===== src/rtl/cu_pkg.sv =====
// Shared encodings for the multi-cycle MIPS-subset control unit: opcodes, function
// codes, ALU control values, FSM states and instruction classes.
package cu_pkg;

   localparam int OPCODE_BITS   = 6;
   localparam int FN_BITS       = 6;
   localparam int ALU_CTRL_BITS = 4;

   localparam logic [OPCODE_BITS-1:0] OP_RTYPE = 6'b000000;
   localparam logic [OPCODE_BITS-1:0] OP_ADDI  = 6'b001000;
   localparam logic [OPCODE_BITS-1:0] OP_LW    = 6'b100011;
   localparam logic [OPCODE_BITS-1:0] OP_SW    = 6'b101011;
   localparam logic [OPCODE_BITS-1:0] OP_BEQ   = 6'b000100;

   localparam logic [FN_BITS-1:0] FN_ADD = 6'b100000;
   localparam logic [FN_BITS-1:0] FN_SUB = 6'b100010;
   localparam logic [FN_BITS-1:0] FN_AND = 6'b100100;
   localparam logic [FN_BITS-1:0] FN_OR  = 6'b100101;
   localparam logic [FN_BITS-1:0] FN_SLL = 6'b000000;
   localparam logic [FN_BITS-1:0] FN_SRL = 6'b000010;

   localparam logic [ALU_CTRL_BITS-1:0] ALU_ADD = 4'b0000;
   localparam logic [ALU_CTRL_BITS-1:0] ALU_SUB = 4'b0001;
   localparam logic [ALU_CTRL_BITS-1:0] ALU_AND = 4'b0010;
   localparam logic [ALU_CTRL_BITS-1:0] ALU_OR  = 4'b0100;
   localparam logic [ALU_CTRL_BITS-1:0] ALU_SLL = 4'b1001;
   localparam logic [ALU_CTRL_BITS-1:0] ALU_SRL = 4'b1010;

   typedef enum logic [2:0] {
      ST_IDLE, ST_DECODE, ST_EXEC, ST_MEM_RD, ST_MEM_WR, ST_WB, ST_TRAP, ST_MEMERR
   } cu_state_e;

   typedef enum logic [2:0] {
      CLS_R, CLS_ADDI, CLS_LW, CLS_SW, CLS_BEQ, CLS_ILLEGAL
   } instr_class_e;

endpackage


===== src/rtl/cu_decoder.sv =====
// Combinational instruction classifier: maps opcode/function code to an
// instruction class, ALU operation and immediate-operand select.
module cu_decoder
   import cu_pkg::*;
(
   input  logic [OPCODE_BITS-1:0]   opcode,
   input  logic [FN_BITS-1:0]       fn_code,
   output instr_class_e             instr_class,
   output logic [ALU_CTRL_BITS-1:0] alu_control,
   output logic                     alu_src_imm,
   output logic                     illegal
);

   always_comb begin
      instr_class = CLS_ILLEGAL;
      alu_control = ALU_ADD;
      alu_src_imm = 1'b0;
      case (opcode)
         OP_RTYPE: begin
            instr_class = CLS_R;
            case (fn_code)
               FN_ADD:  alu_control = ALU_ADD;
               FN_SUB:  alu_control = ALU_SUB;
               FN_AND:  alu_control = ALU_AND;
               FN_OR:   alu_control = ALU_OR;
               FN_SLL:  alu_control = ALU_SLL;
               FN_SRL:  alu_control = ALU_SRL;
               default: instr_class = CLS_ILLEGAL;
            endcase
         end
         OP_ADDI: begin
            instr_class = CLS_ADDI;
            alu_src_imm = 1'b1;
         end
         OP_LW: begin
            instr_class = CLS_LW;
            alu_src_imm = 1'b1;
         end
         OP_SW: begin
            instr_class = CLS_SW;
            alu_src_imm = 1'b1;
         end
         OP_BEQ: begin
            instr_class = CLS_BEQ;
            alu_control = ALU_SUB;
         end
         default: instr_class = CLS_ILLEGAL;
      endcase
      illegal = (instr_class == CLS_ILLEGAL);
   end

endmodule


===== src/rtl/multicycle_cu.sv =====
// Multi-cycle main control unit: accepts one instruction per valid/ready handshake
// and sequences DECODE/EXEC/MEM/WB, trapping illegal opcodes and memory timeouts.
module multicycle_cu
   import cu_pkg::*;
#(
   parameter int OPCODE_W    = 6,
   parameter int FN_W        = 6,
   parameter int ALU_CTRL_W  = 4,
   parameter int MEM_TIMEOUT = 15
) (
   input  logic                  clk,
   input  logic                  rst_n,
   input  logic                  instr_valid,
   output logic                  instr_ready,
   input  logic [OPCODE_W-1:0]   opcode,
   input  logic [FN_W-1:0]       fn_code,
   input  logic                  zero,
   input  logic                  mem_ready,
   output logic                  reg_write,
   output logic                  alu_to_reg,
   output logic                  alu_src_imm,
   output logic [ALU_CTRL_W-1:0] alu_control,
   output logic                  mem_read,
   output logic                  mem_write,
   output logic                  pc_write,
   output logic                  branch_taken,
   output logic                  illegal,
   output logic                  mem_error,
   output cu_state_e             fsm_state
);

   localparam int CNT_W = $clog2(MEM_TIMEOUT + 1);
   localparam logic [CNT_W-1:0] CNT_LAST = CNT_W'(MEM_TIMEOUT - 1);

   // Handshake: an instruction transfers on any rising edge where
   // instr_valid && instr_ready; fields are only captured on that edge.
   cu_state_e               state, state_nxt;
   logic [OPCODE_W-1:0]     op_q;
   logic [FN_W-1:0]         fn_q;
   logic [CNT_W-1:0]        wait_cnt;
   logic                    accept, in_mem, mem_timeout;
   instr_class_e            cls;
   logic [ALU_CTRL_W-1:0]   dec_alu;
   logic                    dec_imm, dec_illegal;

   cu_decoder u_decoder (
      .opcode      (op_q),
      .fn_code     (fn_q),
      .instr_class (cls),
      .alu_control (dec_alu),
      .alu_src_imm (dec_imm),
      .illegal     (dec_illegal)
   );

   assign accept      = instr_valid && instr_ready;
   assign in_mem      = (state == ST_MEM_RD) || (state == ST_MEM_WR);
   assign mem_timeout = (wait_cnt == CNT_LAST);
   assign fsm_state   = state;

   always_ff @(posedge clk or negedge rst_n) begin
      if (!rst_n) begin
         state    <= ST_IDLE;
         op_q     <= '0;
         fn_q     <= '0;
         wait_cnt <= '0;
      end else begin
         state <= state_nxt;
         if (accept) begin
            op_q <= opcode;
            fn_q <= fn_code;
         end
         // Counts cycles spent in a memory state; stops at CNT_LAST since the FSM leaves then.
         wait_cnt <= (in_mem && state_nxt == state) ? wait_cnt + 1'b1 : '0;
      end
   end

   always_comb begin
      state_nxt    = state;
      instr_ready  = 1'b0;
      reg_write    = 1'b0;
      alu_to_reg   = 1'b0;
      alu_src_imm  = 1'b0;
      alu_control  = '0;
      mem_read     = 1'b0;
      mem_write    = 1'b0;
      pc_write     = 1'b0;
      branch_taken = 1'b0;
      illegal      = 1'b0;
      mem_error    = 1'b0;
      case (state)
         ST_IDLE: begin
            instr_ready = 1'b1;
            if (instr_valid) state_nxt = ST_DECODE;
         end
         ST_DECODE: state_nxt = dec_illegal ? ST_TRAP : ST_EXEC;
         ST_EXEC: begin
            alu_control = dec_alu;
            alu_src_imm = dec_imm;
            case (cls)
               CLS_LW:  state_nxt = ST_MEM_RD;
               CLS_SW:  state_nxt = ST_MEM_WR;
               CLS_BEQ: begin
                  pc_write     = 1'b1;
                  branch_taken = zero;
                  state_nxt    = ST_IDLE;
               end
               default: state_nxt = ST_WB;
            endcase
         end
         ST_MEM_RD: begin
            mem_read    = 1'b1;
            alu_control = dec_alu;
            alu_src_imm = dec_imm;
            if (mem_ready)        state_nxt = ST_WB;
            else if (mem_timeout) state_nxt = ST_MEMERR;
         end
         ST_MEM_WR: begin
            mem_write   = 1'b1;
            alu_control = dec_alu;
            alu_src_imm = dec_imm;
            if (mem_ready) begin
               pc_write  = 1'b1;
               state_nxt = ST_IDLE;
            end else if (mem_timeout) begin
               state_nxt = ST_MEMERR;
            end
         end
         ST_WB: begin
            reg_write  = 1'b1;
            pc_write   = 1'b1;
            alu_to_reg = (cls != CLS_LW);
            state_nxt  = ST_IDLE;
         end
         ST_TRAP: begin
            illegal   = 1'b1;
            state_nxt = ST_IDLE;
         end
         ST_MEMERR: begin
            mem_error = 1'b1;
            state_nxt = ST_IDLE;
         end
         default: state_nxt = ST_IDLE;
      endcase
   end

endmodule


===== config.mk =====
export PLATFORM = asap7
export DESIGN_NAME = multicycle_cu
export DESIGN_NICKNAME = d
export VERILOG_FILES = /design/src/rtl/cu_pkg.sv /design/src/rtl/cu_decoder.sv /design/src/rtl/multicycle_cu.sv
export SDC_FILE = /design/constraint.sdc
export NUM_CORES = 1
export LEC_CHECK = 0
export BUFFER_PORTS_ARGS = -buffer_cell BUFx2_ASAP7_75t_R
export CAP_MARGIN = 25
export CORE_ASPECT_RATIO = 0.75
export CORE_MARGIN = 1
export CORE_UTILIZATION = 35
export CORNER = TC
export CTS_BUF_LIST = BUFx16f_ASAP7_75t_R
export CTS_CLUSTER_DIAMETER = 8
export DETAILED_ROUTE_END_ITERATION = 7
export MAX_ROUTING_LAYER = M5
export SLEW_MARGIN = 40
export SYNTH_ARGS = -nofsm -noshare
export SYNTH_HDL_FRONTEND = slang
export SYNTH_HIERARCHICAL = 1
export SYNTH_MINIMUM_KEEP_SIZE = 0
export SYNTH_SLANG_ARGS = --single-unit

===== constraint.sdc =====
# times in ps, capacitances in fF
create_clock -name clk -period 320 [get_ports clk]
set_input_delay 64 -clock clk [delete_from_list [all_inputs] [get_ports clk]]
set_output_delay 64 -clock clk [all_outputs]
set_load 1 [all_outputs]

==> flow_metrics.env, run 1 <==
export IMPL_multiInputGateArea_um2=10.7
export IMPL_fin_crit_ps=353
export IMPL_p_leak_nw=22.8
export IMPL_worstMarginPinSlew_ps=84.5
export IMPL_ios=34
export IMPL_overflow=0
export IMPL_rsz0062_at_grt="yes"
export IMPL_hp_class="primary input to asynchronous set/reset pin"
export IMPL_cts_max_level=1
export IMPL_max_clock_path_buffers=2
export IMPL_vias_per_cell=5.91
export IMPL_max_cap_viol_count=0
export IMPL_holdWs_ps=37.3
export IMPL_place_congestion=0.579
export IMPL_fmax_mhz=2840
export IMPL_required_ps=256
export IMPL_synth_seq_area_share_pct=36.3
export IMPL_cts_tree="done"
export IMPL_synthArstFlopShare_pct=100
export IMPL_cts_root_buf="BUFx16f"
export IMPL_start_kind="register"
export IMPL_worstSkewPairLatency_ps=36
export IMPL_reg2reg_from="op_q[1]"
export IMPL_drt_iter0_drc=21
export IMPL_routed_top_layer="M5"
export IMPL_drtPass1Iterations=4
export IMPL_crit_arrival_ps=289
export IMPL_post_place_ws_ps=0.569
export IMPL_num_antenna_cells=0
export IMPL_layout_drive_gt1_share_pct=45.5
export IMPL_ctsHoldBuffers=0
export IMPL_critPathKind="register to output port"
export IMPL_synth_cell_types=33
export IMPL_core_um2=53.7
export IMPL_portBuffers=33
export IMPL_fill_cells=317
export IMPL_clock_sinks=19
export IMPL_clk_pin_slew_ps=10
export IMPL_total_power_w=0.000514
export IMPL_wl_m2_um=190
export IMPL_ant_nets=0
export IMPL_rows=23
export IMPL_num_nets_final=249
export IMPL_yosysWarnings=33
export IMPL_hold_viol_final=0
export IMPL_syn_area_um2=19.9
export IMPL_ir_worst_vdd_v=0.00660
export IMPL_period_share_pct=110
export IMPL_die_area_um2=91.2
export IMPL_die_h_um=8.52
export IMPL_synth_avg_cell_area_um2=0.123
export IMPL_area_growth_pct=35.6
export IMPL_finalWorstSetupSlack_ps=-32.6
export IMPL_dpl_hpwl_um=326
export IMPL_ys_ff_latch=19
export IMPL_drc=0
export IMPL_dr_total_vias=1636
export IMPL_end_kind="output port"
export IMPL_routedWlPerCell_um=1.51
export IMPL_synthCells=162
export IMPL_p_per_area_nw_per_um2=19100
export IMPL_grt_util_all_layers_pct=7.63
export IMPL_wl_um=417
export IMPL_start_util_pct=37.0
export IMPL_finalClockSkew_ps=1.74
export IMPL_outcome="finished, violations left"
export IMPL_grt_pass1_vias=1500
export IMPL_wl_m3_um=179
export IMPL_slew_headroom_pct=73.6
export IMPL_seq_area_um2=7.20
export IMPL_setup_viol=6
export IMPL_die_w_um=10.7
export IMPL_ys_flop_type="DFFASRHQNx1"
export IMPL_violations="negative setup slack"
export IMPL_grt_pass1_wl_um=679
export IMPL_wl_m4_um=28
export IMPL_critPathLaunch="op_q[1]"
export IMPL_grt_max_degree=20
export IMPL_cts_buffers=3
export IMPL_worstPathMaxFanout=4
export IMPL_slew_viol_final=0
-- metal layers --
metal / vias up / track usage, %
M7: - / -
M6: 0 / -
M5: 0 / 2.11
M4: 26 / 1.66
M3: 80 / 9.96
M2: 872 / 15.0
M1: 658 / -
-- critical path, stage by stage, from the launching register on --
cell         delay, ps
DFFASRHQNx1         57
INVx2               11
OR3x1               36
OR4x2               44
OA21x2              31
OR3x1               34
AND2x2              22
BUFx3               17
-- layout by cell type (no fill, tap or decap) --
master       count
INVx1           25
OA22x2           1
AND3x4           1
INVx4            2
OA211x2          5
OR5x1            1
AND3x1          21
OR3x1            7
OAI22x1          1
AO21x1          12
OR4x2            1
NOR2x1           4
AND4x1           1
AND3x2           2
OAI21x1          3
AO211x2          1
DFFASRHQNx1     19
NAND2x2          1
INVx2            4
AO221x1          1
XOR2x2           4
NAND2x1          7
INVx3            1
OR2x2            5
BUFx16f          3
BUFx3           27
OA21x2           9
OR3x2            1
BUFx2           27
OR4x1            2
AOI21x1          2
AND2x2           8
AO31x2           1
TIEHIx1         19
NOR2x2           1
AO32x1           1
-- layout make-up --
class / instances / share of cell area, %
sequential: 19 / 26.7
tap: 46 / 4.98
clock inverter: 1 / 0.162
tie: 19 / 3.09
timing repair buffer: 54 / 16.1
inverter: 31 / 5.68
multi-input combinational: 104 / 39.7
clock buffer: 3 / 3.57
-- Yosys cell counts, drive strengths merged, types with 4 or more instances --
master | number | area (µm²)
AND2 | 8 | 0.700
INV | 31 | 1.47
OR3 | 8 | 0.714
OR2 | 5 | 0.437
NAND2 | 8 | 0.758
OA211 | 5 | 0.583
XOR2 | 4 | 0.642
DFFASRHQN | 19 | 7.20
OA21 | 9 | 0.919
AO21 | 12 | 1.05
BUF | 7 | 0.627
AND3 | 24 | 2.13
NOR2 | 5 | 0.437
-- registers in the layout, summed over array words and instances (netlist names) --
| name | flops |
|---|---|
| fn_q | 6 |
| fsm_state | 3 |
| op_q | 6 |
| wait_cnt | 4 |
-- power breakdown --
group	leakage (nW)	total [W]	internal, W	switching (W)
logic	18.1	0.000296	0.000146	0.000149
clock network	1.56	0.0000935	0.0000655	0.0000280
registers	3.15	0.000125	0.000107	0.0000183
-- through the flow --
| step | setup TNS (ps) | area, µm² | instances | utilization (%) |
|---|---|---|---|---|
| 2_1_floorplan | 0 | 20.6 | 180 | - |
| 3_3_place_gp | 0 | 25.3 | 269 | 47.1 |
| 3_5_place_dp | 0 | 25.3 | 269 | 47.1 |
| 4_1_cts | -165 | 26.8 | 276 | 50.0 |
| 5_1_grt | -213 | 26.9 | 277 | 50.2 |
| 6_report | -167 | 26.9 | 277 | 50.2 |
-- cells by family (layout without fill, tap and decap cells) --
group,Yosys count,count (layout),share of synthesized area (%)
simple gates,63,63,28.8
other cells,1,19,0.220
flops,19,19,36.3
buf+inv,38,89,10.6
compound gates,37,37,20.9
xor+xnor,4,4,3.23
-- repair_timing --
action / in CTS / in global routing
endpoints found under the hold margin: 0 / 0
setup buffers: 3 / 1
endpoints found under the setup margin: 6 / 7
resized for setup: 10 / 2
pin swaps: 10 / 5
-- worst paths after layout --
path | end | depth (start not counted) | slack (ps)
max | alu_to_reg | 7 | -33
min in group clk | fsm_state[1] | 2 | 49
max reg2reg | wait_cnt[2] | 10 | 5
min reg2reg | fn_q[4] | 2 | 75
max in group asynchronous | fn_q[0] | 1 | 262
min | wait_cnt[2] | 1 | 37
Note: power is estimated with default switching activity, not from simulation.
==> inputs of run 2 (changes only) <==
--- a/config.mk
+++ b/config.mk
@@ -11,7 +11,6 @@
 export CORE_MARGIN = 1
 export CORE_UTILIZATION = 35
 export CORNER = TC
-export CTS_BUF_LIST = BUFx16f_ASAP7_75t_R
 export CTS_CLUSTER_DIAMETER = 8
 export DETAILED_ROUTE_END_ITERATION = 7
 export MAX_ROUTING_LAYER = M5
==> constraint.sdc (replaced) <==
# times in ps, capacitances in fF
create_clock -name clk -period 330 [get_ports clk]
set_input_delay 66 -clock clk [delete_from_list [all_inputs] [get_ports clk]]
set_output_delay 66 -clock clk [all_outputs]
set_load 1 [all_outputs]
==> flow_metrics.env, run 2 (synthesized netlist as in run 1, its figures left out) <==
export IMPL_critPathKind="register to output port"
export IMPL_wl_um=407
export IMPL_fmax_mhz=2660
export IMPL_worstSkewPairLatency_ps=48
export IMPL_total_power_w=0.000443
export IMPL_post_place_ws_ps=7.24
export IMPL_grt_max_degree=20
export IMPL_slew_viol_final=0
export IMPL_overflow=0
export IMPL_rrSetupSlack_ps=11
export IMPL_vias_per_cell=5.87
export IMPL_routedWlPerCell_um=1.46
export IMPL_start_util_pct=37.0
export IMPL_grt_pass1_vias=1513
export IMPL_layout_common_cells="BUFx2, BUFx3, INVx1"
export IMPL_drc=0
export IMPL_max_cap_viol_count=0
export IMPL_setup_viol=7
export IMPL_worstMarginPinSlew_ps=82.6
export IMPL_hp_class="primary input to asynchronous set/reset pin"
export IMPL_clk_pin_slew_ps=38
export IMPL_reg2reg_from="op_q[1]"
export IMPL_p_leak_nw=21.6
export IMPL_portBuffers=33
export IMPL_cts_root_buf="BUFx2"
export IMPL_ant_nets=0
export IMPL_die_area_um2=91.2
export IMPL_slew_headroom_pct=74.2
export IMPL_max_clock_path_buffers=2
export IMPL_reg_top3="fn_q: 6 flops, op_q: 6 flops, wait_cnt: 4 flops"
export IMPL_tns_ps=-239
export IMPL_final_common_cell="BUFx2"
export IMPL_fin_crit_ps=376
export IMPL_ctsHoldBuffers=0
export IMPL_period_share_pct=114
export IMPL_rows=23
export IMPL_worst_r2r_path_depth=10
export IMPL_grt_util_all_layers_pct=7.67
export IMPL_finalWorstSetupSlack_ps=-46.1
export IMPL_ir_worst_vdd_v=0.00437
export IMPL_cts_tree="done"
export IMPL_worstPathMaxFanout=3
export IMPL_r2r_end="wait_cnt[2]"
export IMPL_layout_drive_gt1_share_pct=47.4
export IMPL_drtPass1Iterations=2
export IMPL_end_kind="output port"
export IMPL_place_congestion=0.583
export IMPL_die_w_um=10.7
export IMPL_drt_iter0_drc=9
export IMPL_dp_cells=264
export IMPL_required_ps=264
export IMPL_num_antenna_cells=0
export IMPL_dpl_hpwl_um=322
export IMPL_outcome="finished, violations left"
export IMPL_clock_sinks=19
export IMPL_crit_arrival_ps=310
export IMPL_start_kind="register"
export IMPL_rsz0062_at_grt="yes"
export IMPL_finalClockSkew_ps=4.98
export IMPL_die_h_um=8.52
export IMPL_cts_buffers=3
export IMPL_ios=34
export IMPL_violations="negative setup slack"
export IMPL_num_nets_final=250
export IMPL_layout_cells_non_filler=278
export IMPL_hold_viol_final=0
export IMPL_cts_max_level=1
export IMPL_dr_total_vias=1632
export IMPL_p_per_area_nw_per_um2=16900
export IMPL_grt_pass1_wl_um=678
export IMPL_area_growth_pct=32.2
export IMPL_core_um2=53.7
export IMPL_fin_util_pct=48.9
-- run 2: changes by cell type in the layout (fill, tap and decap cells not counted) --
cell	previous run	this run
BUFx2	27	31
AND3x1	21	19
AO21x2	0	1
AO21x1	12	11
BUFx16f	3	0
AND3x4	1	0
INVx4	2	3
AND3x2	2	5
INVx1	25	24
-- run 2: timing repair --
| item | CTS | global route |
|---|---|---|
| pin swaps | 9 | 4 |
| resized for setup | 12 | 2 |
| setup buffers | 7 | 5 |
| setup endpoints to repair | 9 | 8 |
| gates cloned | 0 | 0 |
-- run 2: per-layer routing --
| metal | part of all wire [%] | up-vias | routed length [µm] | global-route usage, % |
|---|---|---|---|---|
| M2 | 47 | 865 | 192 | 15.0 |
| M1 | - | 660 | - | - |
| M5 | 4.7 | 0 | 19 | 2.11 |
| M4 | 6.1 | 23 | 25 | 1.62 |
| M6 | 0 | 0 | 0 | - |
| M3 | 42 | 84 | 169 | 10.1 |
| M7 | 0 | - | 0 | - |
-- run 2: worst max path at each step --
stage | slack (ps) | endpoint | from
after floorplan | 18 | branch_taken | op_q[1]
after global placement | 9 | alu_to_reg | op_q[5]
after detailed placement | 7 | alu_to_reg | op_q[0]
after CTS | -45 | alu_to_reg | op_q[5]
after global routing | -56 | branch_taken | op_q[0]
final | -46 | branch_taken | op_q[1]
-- run 2: area by class of cell --
cell class,instances,area [µm²]
Timing Repair Buffer,55,4.40
Tap cell,46,1.34
Clock inverter,1,0.0875
Multi-Input combinational cell,104,10.6
Fill cell,321,27.4
Inverter,31,1.53
Tie cell,19,0.831
Clock buffer,3,0.219
Sequential cell,19,7.20
-- run 2: where the power goes --
| group | switching, W | internal [W] |
|---|---|---|
| combinational | 0.000146 | 0.000143 |
| sequential | 0.0000165 | 0.000102 |
| clock | 0.0000239 | 0.0000109 |
-- run 2: worst max-delay path: stages, from the launching register on --
cell         delay [ps]
DFFASRHQNx1          61
INVx1                14
OR3x1                36
OR3x1                35
OA22x2               31
INVx2                 9
AND3x2               31
AND3x1               25
BUFx2                19
-- run 2: through the flow --
stage	hold slack [ps]	cell area, µm²
final	18.7	26.2
after global routing	18.3	26.2
after CTS	20.2	25.9
after detailed placement	73.0	24.8
after global placement	72.6	24.8
after floorplan	44.8	20.6
==> inputs of run 3 (changes only) <==
--- a/config.mk
+++ b/config.mk
@@ -14,6 +14,7 @@
 export CTS_CLUSTER_DIAMETER = 8
 export DETAILED_ROUTE_END_ITERATION = 7
 export MAX_ROUTING_LAYER = M5
+export PLACE_DENSITY_LB_ADDON = 0.25
 export SLEW_MARGIN = 40
 export SYNTH_ARGS = -nofsm -noshare
 export SYNTH_HDL_FRONTEND = slang
==> flow_metrics.env, run 3 (synthesized netlist as in run 1, its figures left out) <==
export IMPL_start_kind="register"
export IMPL_hold_viol_final=0
export IMPL_slew_viol_final=0
export IMPL_clock_sinks=19
export IMPL_hp_class="primary input to asynchronous set/reset pin"
export IMPL_num_antenna_cells=0
export IMPL_grt_pass1_wl_um=656
export IMPL_p_per_area_nw_per_um2=16700
export IMPL_portBuffers=33
export IMPL_postLayoutCellArea_um2=26.0
export IMPL_slew_headroom_pct=72.9
export IMPL_fill_cells=300
export IMPL_end_kind="output port"
export IMPL_num_nets_final=246
export IMPL_cts_tree="done"
export IMPL_rrSetupSlack_ps=8
export IMPL_ctsHoldBuffers=0
export IMPL_power_share_switching_pct=42.1
export IMPL_die_h_um=8.52
export IMPL_vias_per_cell=6.05
export IMPL_reg2reg_from="op_q[5]"
export IMPL_r2r_end="wait_cnt[2]"
export IMPL_worst_r2r_path_depth=10
export IMPL_p_clk_share_pct=7.9
export IMPL_drtPass1Iterations=4
export IMPL_required_ps=264
export IMPL_overflow=0
export IMPL_ios=34
export IMPL_layout_common_cells="BUFx2, INVx1, BUFx3"
export IMPL_outcome="finished, violations left"
export IMPL_rows=23
export IMPL_area_growth_pct=30.9
export IMPL_drt_iter0_drc=12
export IMPL_routedWlPerCell_um=1.51
export IMPL_finalClockSkew_ps=4.12
export IMPL_reg_top3="fn_q: 6 flops, op_q: 6 flops, wait_cnt: 4 flops"
export IMPL_power_frac_comb_pct=65.0
export IMPL_start_util_pct=37.0
export IMPL_final_common_cell="BUFx2"
export IMPL_worstPathMaxFanout=3
export IMPL_switchingPower_w=0.000183
export IMPL_place_congestion=0.577
export IMPL_crit_arrival_ps=306
export IMPL_cts_root_buf="BUFx2"
export IMPL_ir_worst_vdd_v=0.00516
export IMPL_holdWs_ps=23.0
export IMPL_intPower_w=0.000252
export IMPL_cts_buffers=3
export IMPL_violations="negative setup slack"
export IMPL_dpl_hpwl_um=319
export IMPL_max_clock_path_buffers=2
export IMPL_worstMarginPinSlew_ps=86.7
export IMPL_wl_um=414
export IMPL_grt_pass1_vias=1499
export IMPL_setup_viol=7
export IMPL_rsz0062_at_grt="yes"
export IMPL_fin_crit_ps=372
export IMPL_ant_nets=0
export IMPL_critPathKind="register to output port"
export IMPL_worstSkewPairLatency_ps=47
export IMPL_fmax_mhz=2690
export IMPL_drc=0
export IMPL_period_share_pct=113
export IMPL_total_power_w=0.000435
export IMPL_cts_max_level=1
export IMPL_p_seq_share_pct=27.1
export IMPL_layout_drive_gt1_share_pct=46.1
export IMPL_finalWorstSetupSlack_ps=-42.4
export IMPL_core_um2=53.7
export IMPL_dr_total_vias=1659
export IMPL_die_w_um=10.7
export IMPL_p_leak_nw=21.3
export IMPL_grt_max_degree=20
export IMPL_die_area_um2=91.2
export IMPL_grt_util_all_layers_pct=7.46
export IMPL_placed_area_um2=24.8
export IMPL_max_cap_viol_count=0
export IMPL_clk_pin_slew_ps=33
## run 3: cell count changes in the layout (fill, tap and decap cells not counted)
cell    change
BUFx3       -2
AND3x2      -1
AND3x4      +1
BUFx2       -1
INVx1       +1
INVx2       -1
INVx4       -1
## run 3: final cells by class
cell class                 instances  area, µm²  share of cell area, %
clock buffer                       4      0.292                   1.12
inverter                          31       1.52                   5.83
multi-input combinational        104       10.7                   41.3
sequential                        19       7.20                   27.7
tap                               46       1.34                   5.16
tie                               19      0.831                   3.20
timing repair buffer              51       4.08                   15.7
## run 3: what timing repair did
item | 4_1_cts | 5_1_grt
gates resized for setup | 11 | 5
setup endpoints to repair | 8 | 10
hold endpoints to repair | 0 | 0
setup buffers | 6 | 2
pin swaps | 10 | 7
## run 3: metrics by stage
step	TNS (ps)	utilization, %	setup WS (ps)	cells
2_1_floorplan	0	-	18.3	180
3_3_place_gp	0	46.3	9.22	264
3_5_place_dp	0	46.3	6.72	264
4_1_cts	-225	48.0	-41.9	273
5_1_grt	-297	48.5	-52.5	274
6_report	-227	48.5	-42.4	274
## run 3: how the worst max path moves through the flow
stage | from | endpoint | slack, ps | cells after the start
final | op_q[0] | alu_to_reg | -42 | 7
after global routing | op_q[1] | alu_to_reg | -52 | 7
after CTS | op_q[5] | branch_taken | -42 | 8
after detailed placement | op_q[1] | alu_to_reg | 7 | 7
after global placement | op_q[5] | alu_to_reg | 9 | 7
after floorplan | op_q[1] | branch_taken | 18 | 7
## run 3: power groups by stage
stage                clock, W  combinational, W  sequential [W]
global placement            0          0.000262        0.000123
floorplan                   0          0.000212        0.000117
detailed placement          0          0.000262        0.000123
CTS                 0.0000345          0.000277        0.000118
finish              0.0000343          0.000283        0.000118
global route        0.0000369          0.000297        0.000119
## run 3: critical path: stages, from the launching register on
cell and delay (ps):
DFFASRHQNx1 59, INVx1 14, OR3x1 38, OR4x2 45, OA21x2 30, OR3x1 34, AND2x2 22, BUFx3 17
## run 3: metal layers
layer,wire [µm],track usage (%),up-vias
M7,0,-,-
M6,0,-,0
M5,23,2.30,0
M4,32,1.03,29
M3,178,10.5,107
M2,179,14.2,871
M1,-,-,652
